**src/rtl/arb_mux_pkg.sv**
```systemverilog
// Shared types and helpers for the arbitrating multiplexer.
package arb_mux_pkg;

  typedef enum logic {
    ARB_RR    = 1'b0,
    ARB_FIXED = 1'b1
  } arb_mode_e;

  // Width of a channel index; never narrower than one bit.
  function automatic int sel_bits(input int n);
    return (n > 1) ? $clog2(n) : 1;
  endfunction

endpackage

```
**src/rtl/arb_mux_rr_arbiter.sv**
```systemverilog
// Combinational arbiter: round-robin after the pointer, or fixed lowest-index priority.
module rr_arbiter
  import arb_mux_pkg::*;
#(
  parameter int NUM_INPUTS  = 4,
  parameter int SELECT_BITS = sel_bits(NUM_INPUTS)
) (
  input  logic [NUM_INPUTS-1:0]  req,
  input  logic [SELECT_BITS-1:0] last,
  input  arb_mode_e              mode,
  output logic [NUM_INPUTS-1:0]  grant_onehot,
  output logic [SELECT_BITS-1:0] grant,
  output logic                   grant_valid
);

  int                   cand;
  logic [SELECT_BITS-1:0] idx;

  always_comb begin
    grant       = '0;
    grant_valid = 1'b0;
    cand        = 0;
    idx         = '0;
    if (mode == ARB_FIXED) begin
      for (int k = NUM_INPUTS - 1; k >= 0; k--) begin
        if (req[k]) begin
          grant       = SELECT_BITS'(k);
          grant_valid = 1'b1;
        end
      end
    end else begin
      // Scan backwards so the earliest position after the pointer wins; wrap is mod NUM_INPUTS.
      for (int i = NUM_INPUTS; i >= 1; i--) begin
        cand = int'(last) + i;
        if (cand >= NUM_INPUTS) cand = cand - NUM_INPUTS;
        idx = SELECT_BITS'(cand);
        if (req[idx]) begin
          grant       = idx;
          grant_valid = 1'b1;
        end
      end
    end
  end

  for (genvar gi = 0; gi < NUM_INPUTS; gi++) begin : g_onehot
    assign grant_onehot[gi] = grant_valid && (grant == SELECT_BITS'(gi));
  end

endmodule

```
**src/rtl/arb_mux.sv**
```systemverilog
// N-to-1 handshaked arbitrating mux with a single registered output stage.
module arb_mux
  import arb_mux_pkg::*;
#(
  parameter  int NUM_INPUTS  = 4,
  parameter  int DATA_WIDTH  = 32,
  localparam int SELECT_BITS = sel_bits(NUM_INPUTS)
) (
  input  logic                             i_clk,
  input  logic                             i_rst,
  input  logic [NUM_INPUTS*DATA_WIDTH-1:0] i_data_bus,
  input  logic [NUM_INPUTS-1:0]            i_valid,
  output logic [NUM_INPUTS-1:0]            o_ready,
  input  logic                             i_fixed_prio,
  output logic [DATA_WIDTH-1:0]            o_data,
  output logic [SELECT_BITS-1:0]           o_sel,
  output logic                             o_valid,
  input  logic                             i_ready
);

  logic [DATA_WIDTH-1:0]  chan_data [NUM_INPUTS];
  logic [NUM_INPUTS-1:0]  grant_onehot;
  logic [SELECT_BITS-1:0] grant;
  logic                   grant_valid;
  logic                   load;
  logic                   accept;
  arb_mode_e              mode;

  logic [DATA_WIDTH-1:0]  data_reg;
  logic [SELECT_BITS-1:0] sel_reg;
  logic                   valid_reg;
  logic [SELECT_BITS-1:0] last_reg;

  for (genvar gi = 0; gi < NUM_INPUTS; gi++) begin : g_unpack
    assign chan_data[gi] = i_data_bus[gi*DATA_WIDTH +: DATA_WIDTH];
  end

  assign mode = arb_mode_e'(i_fixed_prio);

  rr_arbiter #(
    .NUM_INPUTS  (NUM_INPUTS),
    .SELECT_BITS (SELECT_BITS)
  ) u_arb (
    .req          (i_valid),
    .last         (last_reg),
    .mode         (mode),
    .grant_onehot (grant_onehot),
    .grant        (grant),
    .grant_valid  (grant_valid)
  );

  // The output stage can take a new beat when empty or draining this cycle.
  assign load    = ~valid_reg | i_ready;
  assign o_ready = (load && !i_rst) ? grant_onehot : '0;
  assign accept  = |o_ready;

  always_ff @(posedge i_clk) begin
    if (i_rst) begin
      data_reg  <= '0;
      sel_reg   <= '0;
      valid_reg <= 1'b0;
      last_reg  <= SELECT_BITS'(NUM_INPUTS - 1);
    end else if (accept) begin
      data_reg  <= chan_data[grant];
      sel_reg   <= grant;
      valid_reg <= 1'b1;
      if (mode == ARB_RR) last_reg <= grant;
    end else if (i_ready) begin
      valid_reg <= 1'b0;
    end
  end

  assign o_data  = data_reg;
  assign o_sel   = sel_reg;
  assign o_valid = valid_reg;

endmodule

```
**config.mk**
```make
export PLATFORM = ihp-sg13g2
export DESIGN_NAME = arb_mux
export DESIGN_NICKNAME = d
export VERILOG_FILES = /design/src/rtl/arb_mux_pkg.sv /design/src/rtl/arb_mux_rr_arbiter.sv /design/src/rtl/arb_mux.sv
export SDC_FILE = /design/constraint.sdc
export NUM_CORES = 1
export LEC_CHECK = 0
export ABC_CLOCK_PERIOD_IN_PS = 1600
export BUFFER_PORTS_ARGS = -buffer_cell sg13g2_buf_2
export CAP_MARGIN = 20
export CORE_ASPECT_RATIO = 0.8
export CORE_UTILIZATION = 45
export CTS_CLUSTER_DIAMETER = 30
export DETAILED_ROUTE_END_ITERATION = 12
export PLACE_DENSITY_LB_ADDON = 0.08
export SETUP_SLACK_MARGIN = 0.2
export SYNTH_ARGS = -nofsm -noshare
export SYNTH_HDL_FRONTEND = slang
export SYNTH_SLANG_ARGS = --single-unit
export TNS_END_PERCENT = 20
```
**constraint.sdc**
```tcl
create_clock -name i_clk -period 1.6 [get_ports i_clk]
set_clock_uncertainty 0.2 [all_clocks]
set_input_delay 0.32 -clock i_clk [delete_from_list [all_inputs] [get_ports i_clk]]
set_output_delay 0.32 -clock i_clk [all_outputs]
set_load 0.01 [all_outputs]
```
**ihp-sg13g2_excerpts/config.mk**
```make
# From ihp-sg13g2/config.mk (excerpt)
# The design's config.mk overrides what is set with ?=.
export DONT_USE_CELLS += \
sg13g2_lgcp_1 \
sg13g2_sighold \
sg13g2_slgcp_1 \
sg13g2_dfrbp_2
export CORE_MARGIN ?= 17.5
export PLACE_DENSITY ?= 0.65
export MIN_ROUTING_LAYER    ?= Metal2
export MAX_ROUTING_LAYER    ?= Metal5
```
**ihp-sg13g2_excerpts/tech.lef**
```lef
# From ihp-sg13g2/lef/sg13g2_tech.lef (excerpt)
LAYER Metal1
  TYPE ROUTING ;
  DIRECTION HORIZONTAL ;
  PITCH 0.42 ;
  WIDTH 0.16 ;
END Metal1
LAYER Metal2
  TYPE ROUTING ;
  DIRECTION VERTICAL ;
  PITCH 0.48 ;
  WIDTH 0.20 ;
END Metal2
LAYER Metal3
  TYPE ROUTING ;
  DIRECTION HORIZONTAL ;
  PITCH 0.42 ;
  WIDTH 0.20 ;
END Metal3
LAYER Metal4
  TYPE ROUTING ;
  DIRECTION VERTICAL ;
  PITCH 0.48 ;
  WIDTH 0.20 ;
END Metal4
LAYER Metal5
  TYPE ROUTING ;
  DIRECTION HORIZONTAL ;
  PITCH 0.42 ;
  WIDTH 0.20 ;
END Metal5
# From ihp-sg13g2/lef/sg13g2_stdcell.lef (excerpt)
SITE CoreSite
  CLASS CORE ;
  SIZE 0.48 BY 3.78 ;
END CoreSite
```
**ihp-sg13g2_excerpts/setRC.tcl**
```tcl
# From ihp-sg13g2/setRC.tcl (excerpt)
# Resistance in kohm and capacitance in pF, per um of wire. Final timing uses extracted values instead.
set_layer_rc -layer Metal2 -resistance 2.53519E-03 -capacitance 1.69121E-04
set_layer_rc -layer Metal3 -resistance 1.54329E-03 -capacitance 1.82832E-04
set_layer_rc -layer Metal4 -resistance 6.31424E-04 -capacitance 1.66454E-04
set_layer_rc -layer Metal5 -resistance 6.84051E-04 -capacitance 8.57431E-05
set_wire_rc -signal -resistance 2.07259E-03 -capacitance 1.73072E-04
set_wire_rc -clock -resistance 2.48603E-03 -capacitance 1.44812E-04
```
**ihp-sg13g2_excerpts/cells.lib**
```liberty
/* An excerpt, not the whole library; the values are those that the flow read. Cells: for some kinds
   of gate, the type with the most total area after synthesis of the first run. Some cells of the
   worst setup path after synthesis of the first run are included. Some of that path's arcs have
   their delay table, in full. The other tables are samples, cut to their first index points. Other
   cells, attributes and tables are omitted. */
/* ihp-sg13g2/lib/sg13g2_stdcell_typ_1p20V_25C.lib */
library (sg13g2_stdcell_typ_1p20V_25C) {
  delay_model : table_lookup;
  capacitive_load_unit (1,pf);
  leakage_power_unit : "1pW";
  time_unit : "1ns";
  voltage_unit : "1V";
  nom_temperature : 25;
  nom_voltage : 1.2;
  operating_conditions (sg13g2_stdcell_typ_1p20V_25C) {
    process : 1;
    temperature : 25;
    voltage : 1.2;
  }
  power_lut_template (POWER_7x7ds1) {
    variable_1 : input_transition_time;
    variable_2 : total_output_net_capacitance;
  }
  lu_table_template (TIMING_DELAY_7x7ds1) {
    variable_1 : input_net_transition;
    variable_2 : total_output_net_capacitance;
  }
  power_lut_template (passive_POWER_7x1ds1) {
    variable_1 : input_transition_time;
  }
  cell (sg13g2_and2_1) {
    area : 9.072;
    pin (X) {
      direction : "output";
      function : "(A*B)";
      timing () {
        related_pin : "B";
        timing_sense : positive_unate;
        timing_type : combinational;
        cell_rise (TIMING_DELAY_7x7ds1) {
          index_1 ("0.0186, 0.0966, 0.174, 0.3294, 0.6408, 1.263, 2.5074");
          index_2 ("0.001, 0.0234, 0.039, 0.0648, 0.108, 0.18, 0.3");
          values ( \
            "0.0708644, 0.139707, 0.183297, 0.254913, 0.374553, 0.573992, 0.906072", \
            "0.101782, 0.171414, 0.21506, 0.286705, 0.406499, 0.60576, 0.938076", \
            "0.12286, 0.19369, 0.237393, 0.309169, 0.428788, 0.628273, 0.960245", \
            "0.153264, 0.226618, 0.270243, 0.341977, 0.461873, 0.661303, 0.993491", \
            "0.194895, 0.275986, 0.319144, 0.390797, 0.510158, 0.709518, 1.04161", \
            "0.249501, 0.343695, 0.388548, 0.460117, 0.57928, 0.778562, 1.11102", \
            "0.321032, 0.436225, 0.485923, 0.559083, 0.679413, 0.879465, 1.2122" \
          );
        }
      }
    }
    pin (A) {
      direction : "input";
      capacitance : 0.00254256;
    }
    pin (B) {
      direction : "input";
      capacitance : 0.00253612;
    }
  }
  cell (sg13g2_buf_16) {
    area : 45.36;
    cell_leakage_power : 1385.39;
    pin (X) {
      direction : "output";
      function : "A";
    }
    pin (A) {
      direction : "input";
      capacitance : 0.0170499;
    }
  }
  cell (sg13g2_buf_4) {
    area : 14.5152;
    pin (X) {
      direction : "output";
      function : "A";
      timing () {
        related_pin : "A";
        timing_sense : positive_unate;
        timing_type : combinational;
        cell_rise (TIMING_DELAY_7x7ds1) {
          index_1 ("0.0186, 0.0966, 0.174, 0.3294, 0.6408, 1.263, 2.5074");
          index_2 ("0.001, 0.0936, 0.156, 0.2592, 0.432, 0.72, 1.2");
          values ( \
            "0.0708627, 0.146472, 0.190494, 0.262318, 0.382614, 0.582578, 0.915767", \
            "0.112562, 0.189354, 0.233147, 0.305124, 0.425221, 0.625319, 0.958699", \
            "0.142069, 0.221334, 0.264958, 0.336668, 0.456993, 0.657009, 0.989728", \
            "0.186016, 0.270647, 0.313167, 0.384914, 0.504516, 0.704125, 1.03711", \
            "0.250398, 0.343617, 0.387176, 0.458528, 0.576566, 0.774763, 1.10751", \
            "0.343592, 0.452729, 0.497676, 0.567669, 0.685707, 0.882699, 1.21466", \
            "0.476174, 0.609273, 0.659483, 0.731131, 0.84833, 1.04444, 1.3752" \
          );
        }
      }
    }
    pin (A) {
      direction : "input";
      capacitance : 0.00370215;
    }
  }
  cell (sg13g2_dfrbpq_1) {
    area : 48.9888;
    cell_leakage_power : 510.516;
    pin (Q) {
      direction : "output";
      function : "IQ";
    }
    pin (CLK) {
      direction : "input";
      capacitance : 0.00276968;
      internal_power () {
        rise_power (passive_POWER_7x1ds1) {
          index_1 ("0.0186, 0.0966, 0.174");
          values ( \
            "0.0110468, 0.0106605, 0.0106869" \
          );
        }
      }
    }
    pin (D) {
      direction : "input";
      capacitance : 0.00141962;
    }
    pin (RESET_B) {
      direction : "input";
      capacitance : 0.00508666;
    }
    ff (IQ,IQN) {
      clear : "RESET_B'";
      clocked_on : "CLK";
      next_state : "D";
    }
  }
  cell (sg13g2_mux2_1) {
    area : 18.144;
    cell_leakage_power : 246.339;
    pin (X) {
      direction : "output";
      function : "(!S*A0)+(S*A1)";
      internal_power () {
        related_pin : "S";
        rise_power (POWER_7x7ds1) {
          index_1 ("0.0186, 0.0966, 0.174");
          index_2 ("0.001, 0.0234");
          values ( \
            "0.00907677, 0.00945737", \
            "0.00898543, 0.00934673", \
            "0.00895423, 0.00924473" \
          );
        }
      }
    }
    pin (A0) {
      direction : "input";
      capacitance : 0.00278055;
    }
    pin (A1) {
      direction : "input";
      capacitance : 0.00288461;
    }
    pin (S) {
      direction : "input";
      capacitance : 0.00505031;
    }
  }
  cell (sg13g2_nand2_1) {
    area : 7.2576;
    cell_leakage_power : 81.2456;
    pin (Y) {
      direction : "output";
      function : "!(A*B)";
    }
    pin (A) {
      direction : "input";
      capacitance : 0.00288593;
    }
    pin (B) {
      direction : "input";
      capacitance : 0.00297812;
    }
  }
}
```
== Word level (Yosys, flattened, before mapping) ==
Index checks and enable logic that the tools add are counted.
Word-level totals
  word-level logic and storage cells: 78
  input bits: 136
  output and inout bits: 39
  register bits: 37
Cells by class
  bitwise logic cells: 4
  order comparisons: 9
  reductions and logical operators: 10
  mux-type cells: 40
  equal/unequal tests: 3
  $add $sub $neg: 8
Operators with widths (count)
  binary-select mux 32 bit (select 2 bit): 1
  two-way mux 32 bit: 2
  two-way mux 2 bit: 17
  two-way mux 1 bit: 15
  >= comparator 3 bit (second input constant): 4
  less-than comparator 2 x 3 -> 1 bit (second input constant): 4
  binary-select mux 1 bit (select 2 bit): 4
  subtractor 2 x 1 -> 2 bit (second input constant): 4
  adder 2 x 2 -> 3 bit (second input constant): 2
  logical AND 1 bit: 5
  adder 2 x 3 -> 4 bit (second input constant): 1
  == test 2 bit (second input constant): 2
  >= comparator 4 x 3 -> 1 bit (second input constant): 1
  two-way mux 4 bit: 1
  OR reduction 4 bit: 1
  adder 2 x 1 -> 3 bit (second input constant): 1
  inverter 2 -> 3 bit: 1
  == test 2 x 1 -> 1 bit (second input constant): 1
  logical NOT 2 bit: 1
  inverter 1 bit: 2
  AND reduction 2 bit: 1
  nonzero test 2 bit: 1
  logical NOT 1 bit: 1
  OR 1 bit: 1

== Depth between registers and ports, before layout ==
Gate-level depths: netlist of the first run.
  depth in word-level cells: 16
  mapped depth: 9

== Modules after synthesis ==
A second synthesis of the first run with hierarchy kept.
Second synthesis, totals
  cell total of the unflattened synthesis: 234
  area, all modules: 4806.3 sq um
Modules (own cells, without submodules)
  arb_mux: times used 1, area an instance 4592.2 sq um, seq. area each 1812.6 sq um, cells an instance 209
  rr_arbiter: times used 1, area an instance 214.1 sq um, seq. area each 0.0 sq um, cells an instance 25

== Worst setup path after synthesis of the first run ==
No wires, ideal clock.
  kind: input to output
  start point: input i_valid[2]
  end point: output o_ready[0]
  stages: 7
  data arrival time: 1024 ps
  path slack: 56 ps
  cells stage by stage: nand2b_1 -> nand3_1 -> a21oi_1 -> and2_1 -> buf_4 -> buf_4 -> and2_1
Between the ends
  cells in the longest elaborated chain, start to end: 10
RTL lines
  start, declared: RTL line arb_mux.sv:12  | input logic [NUM_INPUTS-1:0] i_valid,
  binary-select mux 1 bit (select 2 bit): RTL line arb_mux_rr_arbiter.sv:37  | if (req[idx]) begin
  two-way mux 1 bit (implied by the code): RTL line arb_mux_rr_arbiter.sv:37
  two-way mux 2 bit (4 in series): RTL line arb_mux_rr_arbiter.sv:37
  two-way mux 2 bit: RTL line arb_mux_rr_arbiter.sv:24  | if (mode == ARB_FIXED) begin
  logical NOT 2 bit: RTL line arb_mux_rr_arbiter.sv:46  | assign grant_onehot[gi] = grant_valid && (grant == SELECT_BITS'(gi));
  logical AND 1 bit *: RTL line arb_mux_rr_arbiter.sv:46
  two-way mux 4 bit *: RTL line arb_mux.sv:54  | assign o_ready = (load && !i_rst) ? grant_onehot : '0;
  end, declared: RTL line arb_mux.sv:13  | output logic [NUM_INPUTS-1:0] o_ready,
Every way passes the cells marked *; elsewhere a longest branch is shown, timed or not. The select of a mux whose other input is x is not followed.

== Final worst setup path of the first run ==
  start point: register last_reg[0]
  end point: output o_ready[0]
Between the ends
  cells in the longest elaborated chain, start to end: 14
RTL lines
  start, declared: RTL line arb_mux.sv:32  | logic [SELECT_BITS-1:0] last_reg;
  start signal, assigned: RTL line arb_mux.sv:62  | last_reg <= SELECT_BITS'(NUM_INPUTS - 1);
  start signal, assigned: RTL line arb_mux.sv:67  | if (mode == ARB_RR) last_reg <= grant;
  adder 2 x 3 -> 4 bit: RTL line arb_mux_rr_arbiter.sv:34  | cand = int'(last) + i;
  >= comparator 4 x 3 -> 1 bit or subtractor 2 x 1 -> 2 bit (tied branches): RTL line arb_mux_rr_arbiter.sv:35  | if (cand >= NUM_INPUTS) cand = cand - NUM_INPUTS;
  two-way mux 2 bit: RTL line arb_mux_rr_arbiter.sv:35
  two-way mux 2 bit: RTL line arb_mux_rr_arbiter.sv:24
  binary-select mux 1 bit (select 2 bit): RTL line arb_mux_rr_arbiter.sv:37
  two-way mux 1 bit (implied by the code): RTL line arb_mux_rr_arbiter.sv:37
  two-way mux 2 bit (4 in series): RTL line arb_mux_rr_arbiter.sv:37
  two-way mux 2 bit: RTL line arb_mux_rr_arbiter.sv:24
  logical NOT 2 bit: RTL line arb_mux_rr_arbiter.sv:46
  logical AND 1 bit *: RTL line arb_mux_rr_arbiter.sv:46
  two-way mux 4 bit *: RTL line arb_mux.sv:54
Marks and branches as above.

== Use of the excerpt's cells after synthesis of the first run ==
Cells by type
  dfrbpq_1: count 37, total area 1812.6 sq um
  mux2_1: count 50, total area 907.2 sq um
  nand2_1: count 61, total area 442.7 sq um
  buf_16: count 7, total area 317.5 sq um
  buf_4: count 3, total area 43.5 sq um
  and2_1: count 4, total area 36.3 sq um
  types not in the excerpt (21): count 87, total area 1089.4 sq um
  all cells: count 249, total area 4649.3 sq um

== Cell delays on the worst setup path before layout of the first run ==
No wires, ideal clock.
Start of the path
  kind: input to output
  input arrival: 0.3200 ns
Arc by arc
  nand2b_1: pins A_N -> Y, edges rise -> rise, input transition 0.0000 ns, fanout 2, load 0.0062 pF, cell delay 0.0592 ns
  nand3_1: pins C -> Y, edges rise -> fall, input transition 0.0368 ns, fanout 1, load 0.0030 pF, cell delay 0.0754 ns
  a21oi_1: pins A2 -> Y, edges fall -> rise, input transition 0.0532 ns, fanout 2, load 0.0112 pF, cell delay 0.1287 ns
  and2_1: pins A -> X, edges rise -> rise, input transition 0.1239 ns, fanout 1, load 0.0039 pF, cell delay 0.1149 ns
  buf_4: pins A -> X, edges rise -> rise, input transition 0.0332 ns, fanout 10, load 0.0324 pF, cell delay 0.1044 ns
  buf_4: pins A -> X, edges rise -> rise, input transition 0.0494 ns, fanout 10, load 0.0303 pF, cell delay 0.1114 ns
  and2_1: pins B -> X, edges rise -> rise, input transition 0.0480 ns, fanout 1, load 0.0100 pF, cell delay 0.1103 ns
At the end point
  data arrival time: 1.0242 ns
  data required time: 1.0800 ns
  path slack: 0.0558 ns

==> flow_metrics.tcl, run 1 <==
set metrics [dict create \
    status "finished with violations" \
    violations "negative setup slack" \
    relSlewSlack_pct 90.6 \
    htreeDepth 3 \
    post_drt_via_cell_ratio 4.98 \
    final_common_cell "buf_2" \
    synth_area_um2 4650 \
    placed_cells_incl_taps 478 \
    yosys.area_share.simple_pct 15.0 \
    cts-buffers-inserted 9 \
    place_area_um2 6530 \
    crit_path_max_incr_delay_ns 0.20 \
    cp_max_fo 5 \
    slowest_stage "dfrbpq_2" \
    yosysWarnings 1 \
    synth_flop_cell "dfrbpq_1" \
    routabilityCongestion 0.579 \
    gr-usage-all-layers_pct 8.80 \
    internal-power_w 0.00203 \
    rsz0062_at_grt "yes" \
    p_switching_w 0.000520 \
    path_clk_slew_ns 0.04 \
    finalHoldViolCount 0 \
    metal3_usage_pct 14.4 \
    ys_seq_elements 37 \
    timing.final.ws_setup_ns -0.00554 \
    p_sw_share_pct 20.4 \
    clockPowerShare_pct 16.9 \
    seq_power_share_pct 56.0 \
    cap_violations 0 \
    gr-total-overflow 0 \
    crit_buf_inv 3 \
    drv_fanout 0 \
    io_buffers 174 \
    synth.distinct_cells 27 \
    drt_pass1_iterations 4 \
    multi_input_area_um2 2350 \
    combPwrFrac_pct 27.1 \
    synthMuxAreaShare_pct 25.3 \
    area.sequential_um2 1820 \
    antenna_found_initial 0 \
    worstMarginPinSlew_ns 0.235 \
    critical_path_class "reg -> out" \
    cts_tree "built" \
    holdBufCountCts 0 \
    wirelength_um 12500 \
    place_hpwl_um 10400 \
    top_usage_layer "Metal2" \
    startpoint_type "register" \
    syn_avg_cell_area_um2 18.7 \
    die-width_um 149 \
    utilization_pct 72.0 \
    clk_latency_ns 0.23 \
    grt_pass1_wl_um 18200 \
    min_path_type "reg -> reg" \
    grt_max_degree 9 \
    syn_to_final_growth_pct 52.4 \
    power_density_nw_per_um2 360 \
    required_ns 1.08 \
    final_antenna_net_count 0 \
    fin_cells 502 \
    synth_compound_gate_area_share_pct 9.70 \
    leakage_nw 227 \
    setup_violations 1 \
    post-place-ws_ns -0.0185 \
    io_pins 175 \
    fin_nets 637 \
    dieArea_um2 18700 \
    drv_slew 0 \
    seq_area_frac_synth_pct 39.0 \
    ir_worst_vdd_mv 7.62 \
    path_cells "nand2b_1, a21oi_2, o21ai_1, buf_4, buf_8, and2_1, buf_2" \
    grt_use_metal2_pct 21.6 \
    cts.sinks 37 \
    num_rows 23 \
    synthXorXnorAreaFrac_pct 0 \
    timing.final.crit_share_pct 100 \
    final_cell_mix "182 x buf_2, 61 x nand2_1, 50 x mux2_1" \
    design_area_um2 7090 \
    path_delay_family "buffers and inverters" \
    drtIter0Drc 91 \
    clock_path_buffers 2 \
    dieHeight_um 126 \
    start_util_pct 47.2 \
    vias 2500 \
    clock-root-buffer "buf_4" \
    clock.fmax_mhz 623 \
    core_area_um2 9850 \
    synthCells 249 \
    tns_ns -0.00554 \
    finalCriticalPeriod_ns 1.61 \
    largest_register_ffs 32 \
    drive_gt1_share_pct 45.6 \
    wl_per_cell_um 24.8 \
    nFillCells 491 \
    antenna_cells 0 \
    remaining_drc_errors 0 \
    tap_cells 0 \
    end_kind "output pin" \
    worstPathArrival_ns 1.09 \
    grt_pass1_vias 2788 \
    synth_comb_area_leader "multiplexers" \
    metal4_usage_pct 0 \
]
## cell usage after synthesis (2+ instances only)
cell / instances / area share [%]
mux4_1: 5 / 4.1
nand2b_1: 10 / 2.0
dfrbpq_1: 37 / 39
mux2_1: 50 / 20
inv_1: 3 / 0.35
buf_2: 2 / 0.39
o21ai_1: 7 / 1.4
and2_1: 4 / 0.78
nor2_1: 6 / 0.94
a21o_1: 3 / 0.82
a21oi_1: 3 / 0.59
mux2_2: 4 / 1.7
nor3_1: 3 / 0.59
buf_1: 2 / 0.31
a22oi_1: 27 / 6.3
buf_16: 7 / 6.8
buf_8: 4 / 2.0
nand2_1: 61 / 9.5
buf_4: 3 / 0.94
## timing repair
| item | 4_1_cts | 5_1_grt |
|---|---|---|
| endpoints found under the setup margin | 27 | 36 |
| cloned | 0 | 0 |
| pin swaps | 37 | 16 |
| resized for setup | 25 | 4 |
| endpoints found under the hold margin | 0 | 0 |
| setup buffers | 9 | 3 |
## final cells by class
cell class	instances	share of cell area, %
flip-flops and latches	37	25.6
clock buffers	9	1.84
multi-input cells	190	33.2
clock inverters	3	0.230
inverters	3	0.256
repair buffers	223	35.1
tie cells	37	3.79
## logic make-up after synthesis
family          Yosys count
simple gates             89
compound gates           42
mux                      59
flops                    37
other cells               1
buf+inv                  21
## worst paths after layout
kind / from / end / slack, ns / cells past startpoint
setup / recovery: last_reg[0]$_SDFFE_PP1P_ / o_ready[0] / -0.006 / 7
setup reg to reg: last_reg[0]$_SDFFE_PP1P_ / o_data[28]$_SDFFE_PP0P_ / 0.02 / 12
hold / removal: o_data[7]$_SDFFE_PP0P_ / o_data[7]$_SDFFE_PP0P_ / 0.08 / 2
hold reg to reg: o_data[7]$_SDFFE_PP0P_ / o_data[7]$_SDFFE_PP0P_ / 0.08 / 2
## worst min-delay path, stage by stage (launching register included)
cell and delay (ns):
dfrbpq_1 0.18, nand2_1 0.03, nand2_1 0.04
## per-layer routing
metal	wire [um]	share of wire, %	vias to the layer above
Metal3	5590	45	28
Metal1	-	-	1387
Metal4	176	1.4	0
Metal2	6700	54	1085
Metal5	0	0	-
## power groups by stage
stage          clock network [W]  registers, W  logic, W
2_1_floorplan                  0       0.00146  0.000349
3_3_place_gp                   0       0.00144  0.000610
3_5_place_dp                   0       0.00144  0.000620
4_1_cts                 0.000443       0.00143  0.000686
5_1_grt                 0.000480       0.00144  0.000749
6_report                0.000431       0.00143  0.000693
## through the flow
stage               power, W  hold WS [ns]
global route         0.00267        0.0975
global placement     0.00205        0.0686
CTS                  0.00256        0.0850
floorplan            0.00181        0.0857
finish               0.00255        0.0807
detailed placement   0.00206        0.0729
(Power assumes the default switching activity.)
==> inputs of run 2 (changes only) <==
Settings changed: ABC_CLOCK_PERIOD_IN_PS 1600 to 1300, CORE_UTILIZATION 45 to 42, SLEW_MARGIN set to 30.
Clock period 1.6 ns to 1.3 ns, I/O delays scaled along.
==> run 2 against run 1 <==
- the flow still finishes with violations (negative setup slack)
- worst hold slack better by 0.0016 ns
- flip-flop and latch count did not move
- power rose by 22%
- first-iteration DRC count grew 12%
- via count increased by 2.1%
- cell count increased by 3.6%
- non-clock buffer count grew 18
- wire length hardly changed
- global-route usage down 0.43 points
- setup slack worse by 0.27 ns
- utilization is 5.3 points lower
- highest routed layer unchanged
==> flow_metrics.tcl, run 2 (same netlist as run 1, synthesis figures left out) <==
set metrics [dict create \
    min_to "o_data[10]$_SDFFE_PP0P_" \
    finalCriticalPeriod_ns 1.57 \
    core_area_um2 10600 \
    setup_violations 37 \
    worstHoldStart "o_data[10]$_SDFFE_PP0P_" \
    timing.final.crit_share_pct 121 \
    post_drt_via_cell_ratio 4.91 \
    wl_per_cell_um 24.0 \
    gr-usage-all-layers_pct 8.37 \
    htreeDepth 3 \
    antenna_found_initial 0 \
    worstMarginPinSlew_ns 0.222 \
    power_density_nw_per_um2 441 \
    clock_path_buffers 2 \
    status "finished with violations" \
    tap_cells 0 \
    timing.final.ws_setup_ns -0.273 \
    start_util_pct 43.8 \
    drv_fanout 0 \
    utilization_pct 66.6 \
    finalHoldViolCount 0 \
    r2r_slack_ns -0.27 \
    path_clk_slew_ns 0.04 \
    vias 2553 \
    placed_cells_incl_taps 496 \
    cts_tree "built" \
    reg2reg_from "last_reg[0]$_SDFFE_PP1P_" \
    drive_gt1_share_pct 45.2 \
    clock.fmax_mhz 636 \
    clk_latency_ns 0.23 \
    num_rows 24 \
    routabilityCongestion 0.597 \
    clock-root-buffer "buf_4" \
    largest_register_ffs 32 \
    required_ns 0.84 \
    die-width_um 153 \
    cts-buffers-inserted 9 \
    grt_max_degree 9 \
    final_cell_mix "185 x buf_2, 61 x nand2_1, 50 x mux2_1" \
    leakage_nw 278 \
    antenna_cells 0 \
    end_kind "output pin" \
    worstPathArrival_ns 1.11 \
    violations "negative setup slack" \
    remaining_drc_errors 0 \
    post-place-ws_ns -0.238 \
    wirelength_um 12500 \
    rsz0062_at_grt "yes" \
    fin_nets 655 \
    holdBufCountCts 0 \
    cts.sinks 37 \
    worstHoldPathCells 2 \
    drtIter0Drc 102 \
    grt_pass1_vias 2791 \
    cp_max_fo 6 \
    drt_pass1_iterations 4 \
    final_common_cell "buf_2" \
    io_pins 175 \
    fin_cells 520 \
    dieHeight_um 129 \
    hold_ws_ns 0.0822 \
    final_antenna_net_count 0 \
    dieArea_um2 19700 \
    cap_violations 0 \
    drv_slew 0 \
    startpoint_type "register" \
    place_hpwl_um 10600 \
    grt_pass1_wl_um 18000 \
    relSlewSlack_pct 91.1 \
    gr-total-overflow 0 \
    tns_ns -6.35 \
    syn_to_final_growth_pct 52.2 \
    r2r-end "o_data[9]$_SDFFE_PP0P_" \
    r2r_cells 10 \
    io_buffers 174 \
    min_path_type "reg -> reg" \
    critical_path_class "reg -> out" \
    ir_worst_vdd_mv 14.1 \
]
-- run 2: changes by cell type in the layout (fill, tap and decap cells not counted) --
cell	delta
buf_1	+12
buf_8	+9
buf_16	-8
buf_2	+3
buf_4	+2
and2_1	-1
and2_2	+1
inv_2	-1
inv_4	+1
nor3_1	+1
nor3_2	-1
-- run 2: metrics by stage --
stage,cell area (um2),power [W]
6_report,7080,0.00312
5_1_grt,7080,0.00326
4_1_cts,7010,0.00313
3_5_place_dp,6680,0.00256
3_3_place_gp,6680,0.00254
2_1_floorplan,4970,0.00224
-- run 2: worst max path at each step --
stage                                  start  slack, ns  cells after the start                     end
finish              last_reg[0]$_SDFFE_PP1P_      -0.27                      8              o_ready[1]
detailed placement                i_valid[1]      -0.24                      9  o_data[7]$_SDFFE_PP0P_
CTS                 last_reg[0]$_SDFFE_PP1P_      -0.30                      8              o_ready[1]
global placement                  i_valid[3]      -0.21                      8              o_ready[0]
global route        last_reg[0]$_SDFFE_PP1P_      -0.40                      8              o_ready[1]
floorplan                         i_valid[2]      -0.06                      7              o_ready[0]
-- run 2: cell type report --
class,count,area [um2]
Clock buffer,9,131
Clock inverter,3,16.3
Fill cell,550,3550
Inverter,3,21.8
Multi-Input combinational cell,190,2350
Sequential cell,37,1820
Tie cell,37,269
Timing Repair Buffer,241,2480
-- run 2: power by group --
group          total, W  internal [W]  switching (W)
registers       0.00176       0.00172      0.0000442
logic          0.000838      0.000508       0.000330
clock network  0.000525      0.000260       0.000264
-- run 2: per-layer routing --
metal   up-vias  global-route usage, %  wire (um)
Metal1     1418                      -          -
Metal3       23                   13.7       5670
Metal2     1112                   20.8       6690
Metal5        -                      0          0
Metal4        0                      0        118
-- run 2: what timing repair did --
item | 4_1_cts | 5_1_grt
endpoints found under the setup margin | 40 | 40
gates resized for setup | 20 | 10
pin swaps | 9 | 9
setup buffers | 8 | 4
-- run 2: worst max-delay path, cell delays in order (launching register included) --
cell and delay, ns:
dfrbpq_2 0.20, nand2b_1 0.08, a21oi_2 0.06, o21ai_1 0.12
buf_4 0.16, buf_8 0.08, inv_4 0.02, nor3_2 0.06
buf_2 0.11
==> inputs of run 3 (changes only) <==
Settings changed: REMOVE_ABC_BUFFERS set to 1.
==> run 3 against run 2 <==
- largest power group unchanged
- utilization is 2.5 points higher
- via count is 0.27% higher
- the run still ends with negative setup slack unresolved
- wire length increased by 4.5%
- cell count fell by 0.38%
- non-clock buffer count is 2 lower
- highest routed layer unchanged
- sequential power barely moved
==> flow_metrics.tcl, run 3 (same netlist as run 1, synthesis figures left out) <==
set metrics [dict create \
    cts_tree "built" \
    leakage_nw 266 \
    relSlewSlack_pct 93.6 \
    finalHoldViolCount 0 \
    cap_violations 0 \
    crit_top_cell "a21oi_2" \
    core_area_um2 10600 \
    wl_per_cell_um 25.2 \
    hold_ws_ns 0.0825 \
    clockPowerShare_pct 16.4 \
    htreeDepth 3 \
    grt_pass1_wl_um 18800 \
    clock-root-buffer "buf_4" \
    die-width_um 153 \
    dieHeight_um 129 \
    status "finished with violations" \
    drt_pass1_iterations 4 \
    wirelength_um 13000 \
    required_ns 0.84 \
    start_util_pct 43.8 \
    setup_violations 38 \
    combPwrFrac_pct 28.5 \
    power_density_nw_per_um2 435 \
    remaining_drc_errors 0 \
    drv_slew 0 \
    critical_path_class "reg -> out" \
    finalCriticalPeriod_ns 1.56 \
    post_drt_via_cell_ratio 4.94 \
    power.total_w 0.00320 \
    final_antenna_net_count 0 \
    cp_max_fo 3 \
    place_hpwl_um 10900 \
    io_buffers 174 \
    drtIter0Drc 130 \
    routabilityCongestion 0.582 \
    clock.fmax_mhz 642 \
    largest_register_ffs 32 \
    antenna_cells 0 \
    end_kind "output pin" \
    fin_nets 653 \
    syn_to_final_growth_pct 57.9 \
    clock_path_buffers 2 \
    path_cells "nand2b_1, a21oi_2, buf_1, a21oi_2, and2_2, buf_8, and2_1, buf_2" \
    cts.sinks 37 \
    internal-power_w 0.00254 \
    dieArea_um2 19700 \
    path_delay_family "simple AND/OR/NAND/NOR gates" \
    drive_gt1_share_pct 47.5 \
    p_sw_share_pct 20.4 \
    num_rows 24 \
    min_path_type "reg -> reg" \
    worstMarginPinSlew_ns 0.162 \
    cts-buffers-inserted 9 \
    antenna_found_initial 0 \
    grt_pass1_vias 2784 \
    timing.final.ws_setup_ns -0.257 \
    seq_power_share_pct 55.1 \
    clk_latency_ns 0.22 \
    drv_fanout 0 \
    gr-usage-all-layers_pct 8.71 \
    grt_max_degree 9 \
    utilization_pct 69.1 \
    rsz0062_at_grt "yes" \
    placed_cells_incl_taps 492 \
    crit_path_max_incr_delay_ns 0.20 \
    tap_cells 0 \
    io_pins 175 \
    crit_buf_inv 3 \
    gr-total-overflow 0 \
    ir_worst_vdd_mv 20.3 \
    slowest_stage "dfrbpq_2" \
    p_switching_w 0.000652 \
    path_clk_slew_ns 0.04 \
    post-place-ws_ns -0.276 \
    final_cell_mix "184 x buf_2, 60 x nand2_1, 50 x mux2_1" \
    violations "negative setup slack" \
    fin_cells 518 \
    final_common_cell "buf_2" \
    vias 2560 \
    startpoint_type "register" \
    timing.final.crit_share_pct 120 \
    worstPathArrival_ns 1.10 \
]
==> run 3: cell count changes in the layout (fill, tap and decap cells not counted) <==
cell     before  now
buf_2       185  184
buf_4        13   15
buf_16        1    6
nand2_1      61   60
buf_8        20   24
nand2_2       0    1
nor2_1        4    5
buf_1        31   19
nor3_1        2    1
nor3_2        1    2
nor2_2        2    1
==> run 3: final cells by class <==
cell class | count | area, um2
Timing Repair Buffer | 239 | 2730
Clock inverter | 3 | 16.3
Sequential cell | 37 | 1820
Multi-Input combinational cell | 190 | 2360
Inverter | 3 | 21.8
Tie cell | 37 | 269
Fill cell | 541 | 3280
Clock buffer | 9 | 131
==> run 3: power groups by stage <==
stage / Clock (W) / Sequential (W) / Combinational, W
finish: 0.000524 / 0.00176 / 0.000910
global route: 0.000588 / 0.00177 / 0.000974
CTS: 0.000544 / 0.00176 / 0.000864
detailed placement: 0 / 0.00178 / 0.000798
global placement: 0 / 0.00177 / 0.000788
floorplan: 0 / 0.00180 / 0.000405
==> run 3: repair_timing <==
item,CTS,global route
pin swaps,29,27
setup buffers,11,3
setup endpoints to repair,40,40
hold endpoints to repair,0,0
hold buffers,0,0
resized for setup,32,15
==> run 3: layer usage <==
layer,GRT usage (%),wire (um)
Metal4,0.246,172
Metal5,0,0
Metal2,22.0,7030
Metal3,13.8,5830
==> run 3: path summary, 6_finish.rpt <==
| check | startpoint | endpoint | slack (ns) | depth (start not counted) |
|---|---|---|---|---|
| worst min register to register | o_data[30]$_SDFFE_PP0P_ | o_data[30]$_SDFFE_PP0P_ | 0.08 | 2 |
| worst max-delay path | last_reg[0]$_SDFFE_PP1P_ | o_ready[0] | -0.26 | 8 |
| worst max register to register | last_reg[0]$_SDFFE_PP1P_ | o_data[1]$_SDFFE_PP0P_ | -0.21 | 10 |
| worst min-delay path | o_data[30]$_SDFFE_PP0P_ | o_data[30]$_SDFFE_PP0P_ | 0.08 | 2 |
==> run 3: worst min-delay path, delay by kind of cell (launching register included) <==
| family | cells | cell delay, ns |
|---|---|---|
| simple gates | 2 | 0.07 |
| flops | 1 | 0.18 |
==> run 3: per-stage QoR <==
step	instance area, um2	setup TNS (ns)
2_1_floorplan	4420	-84.27
3_3_place_gp	6720	-7.12
3_5_place_dp	6720	-8.28
4_1_cts	7160	-5.06
5_1_grt	7340	-8.11
6_report	7340	-5.76
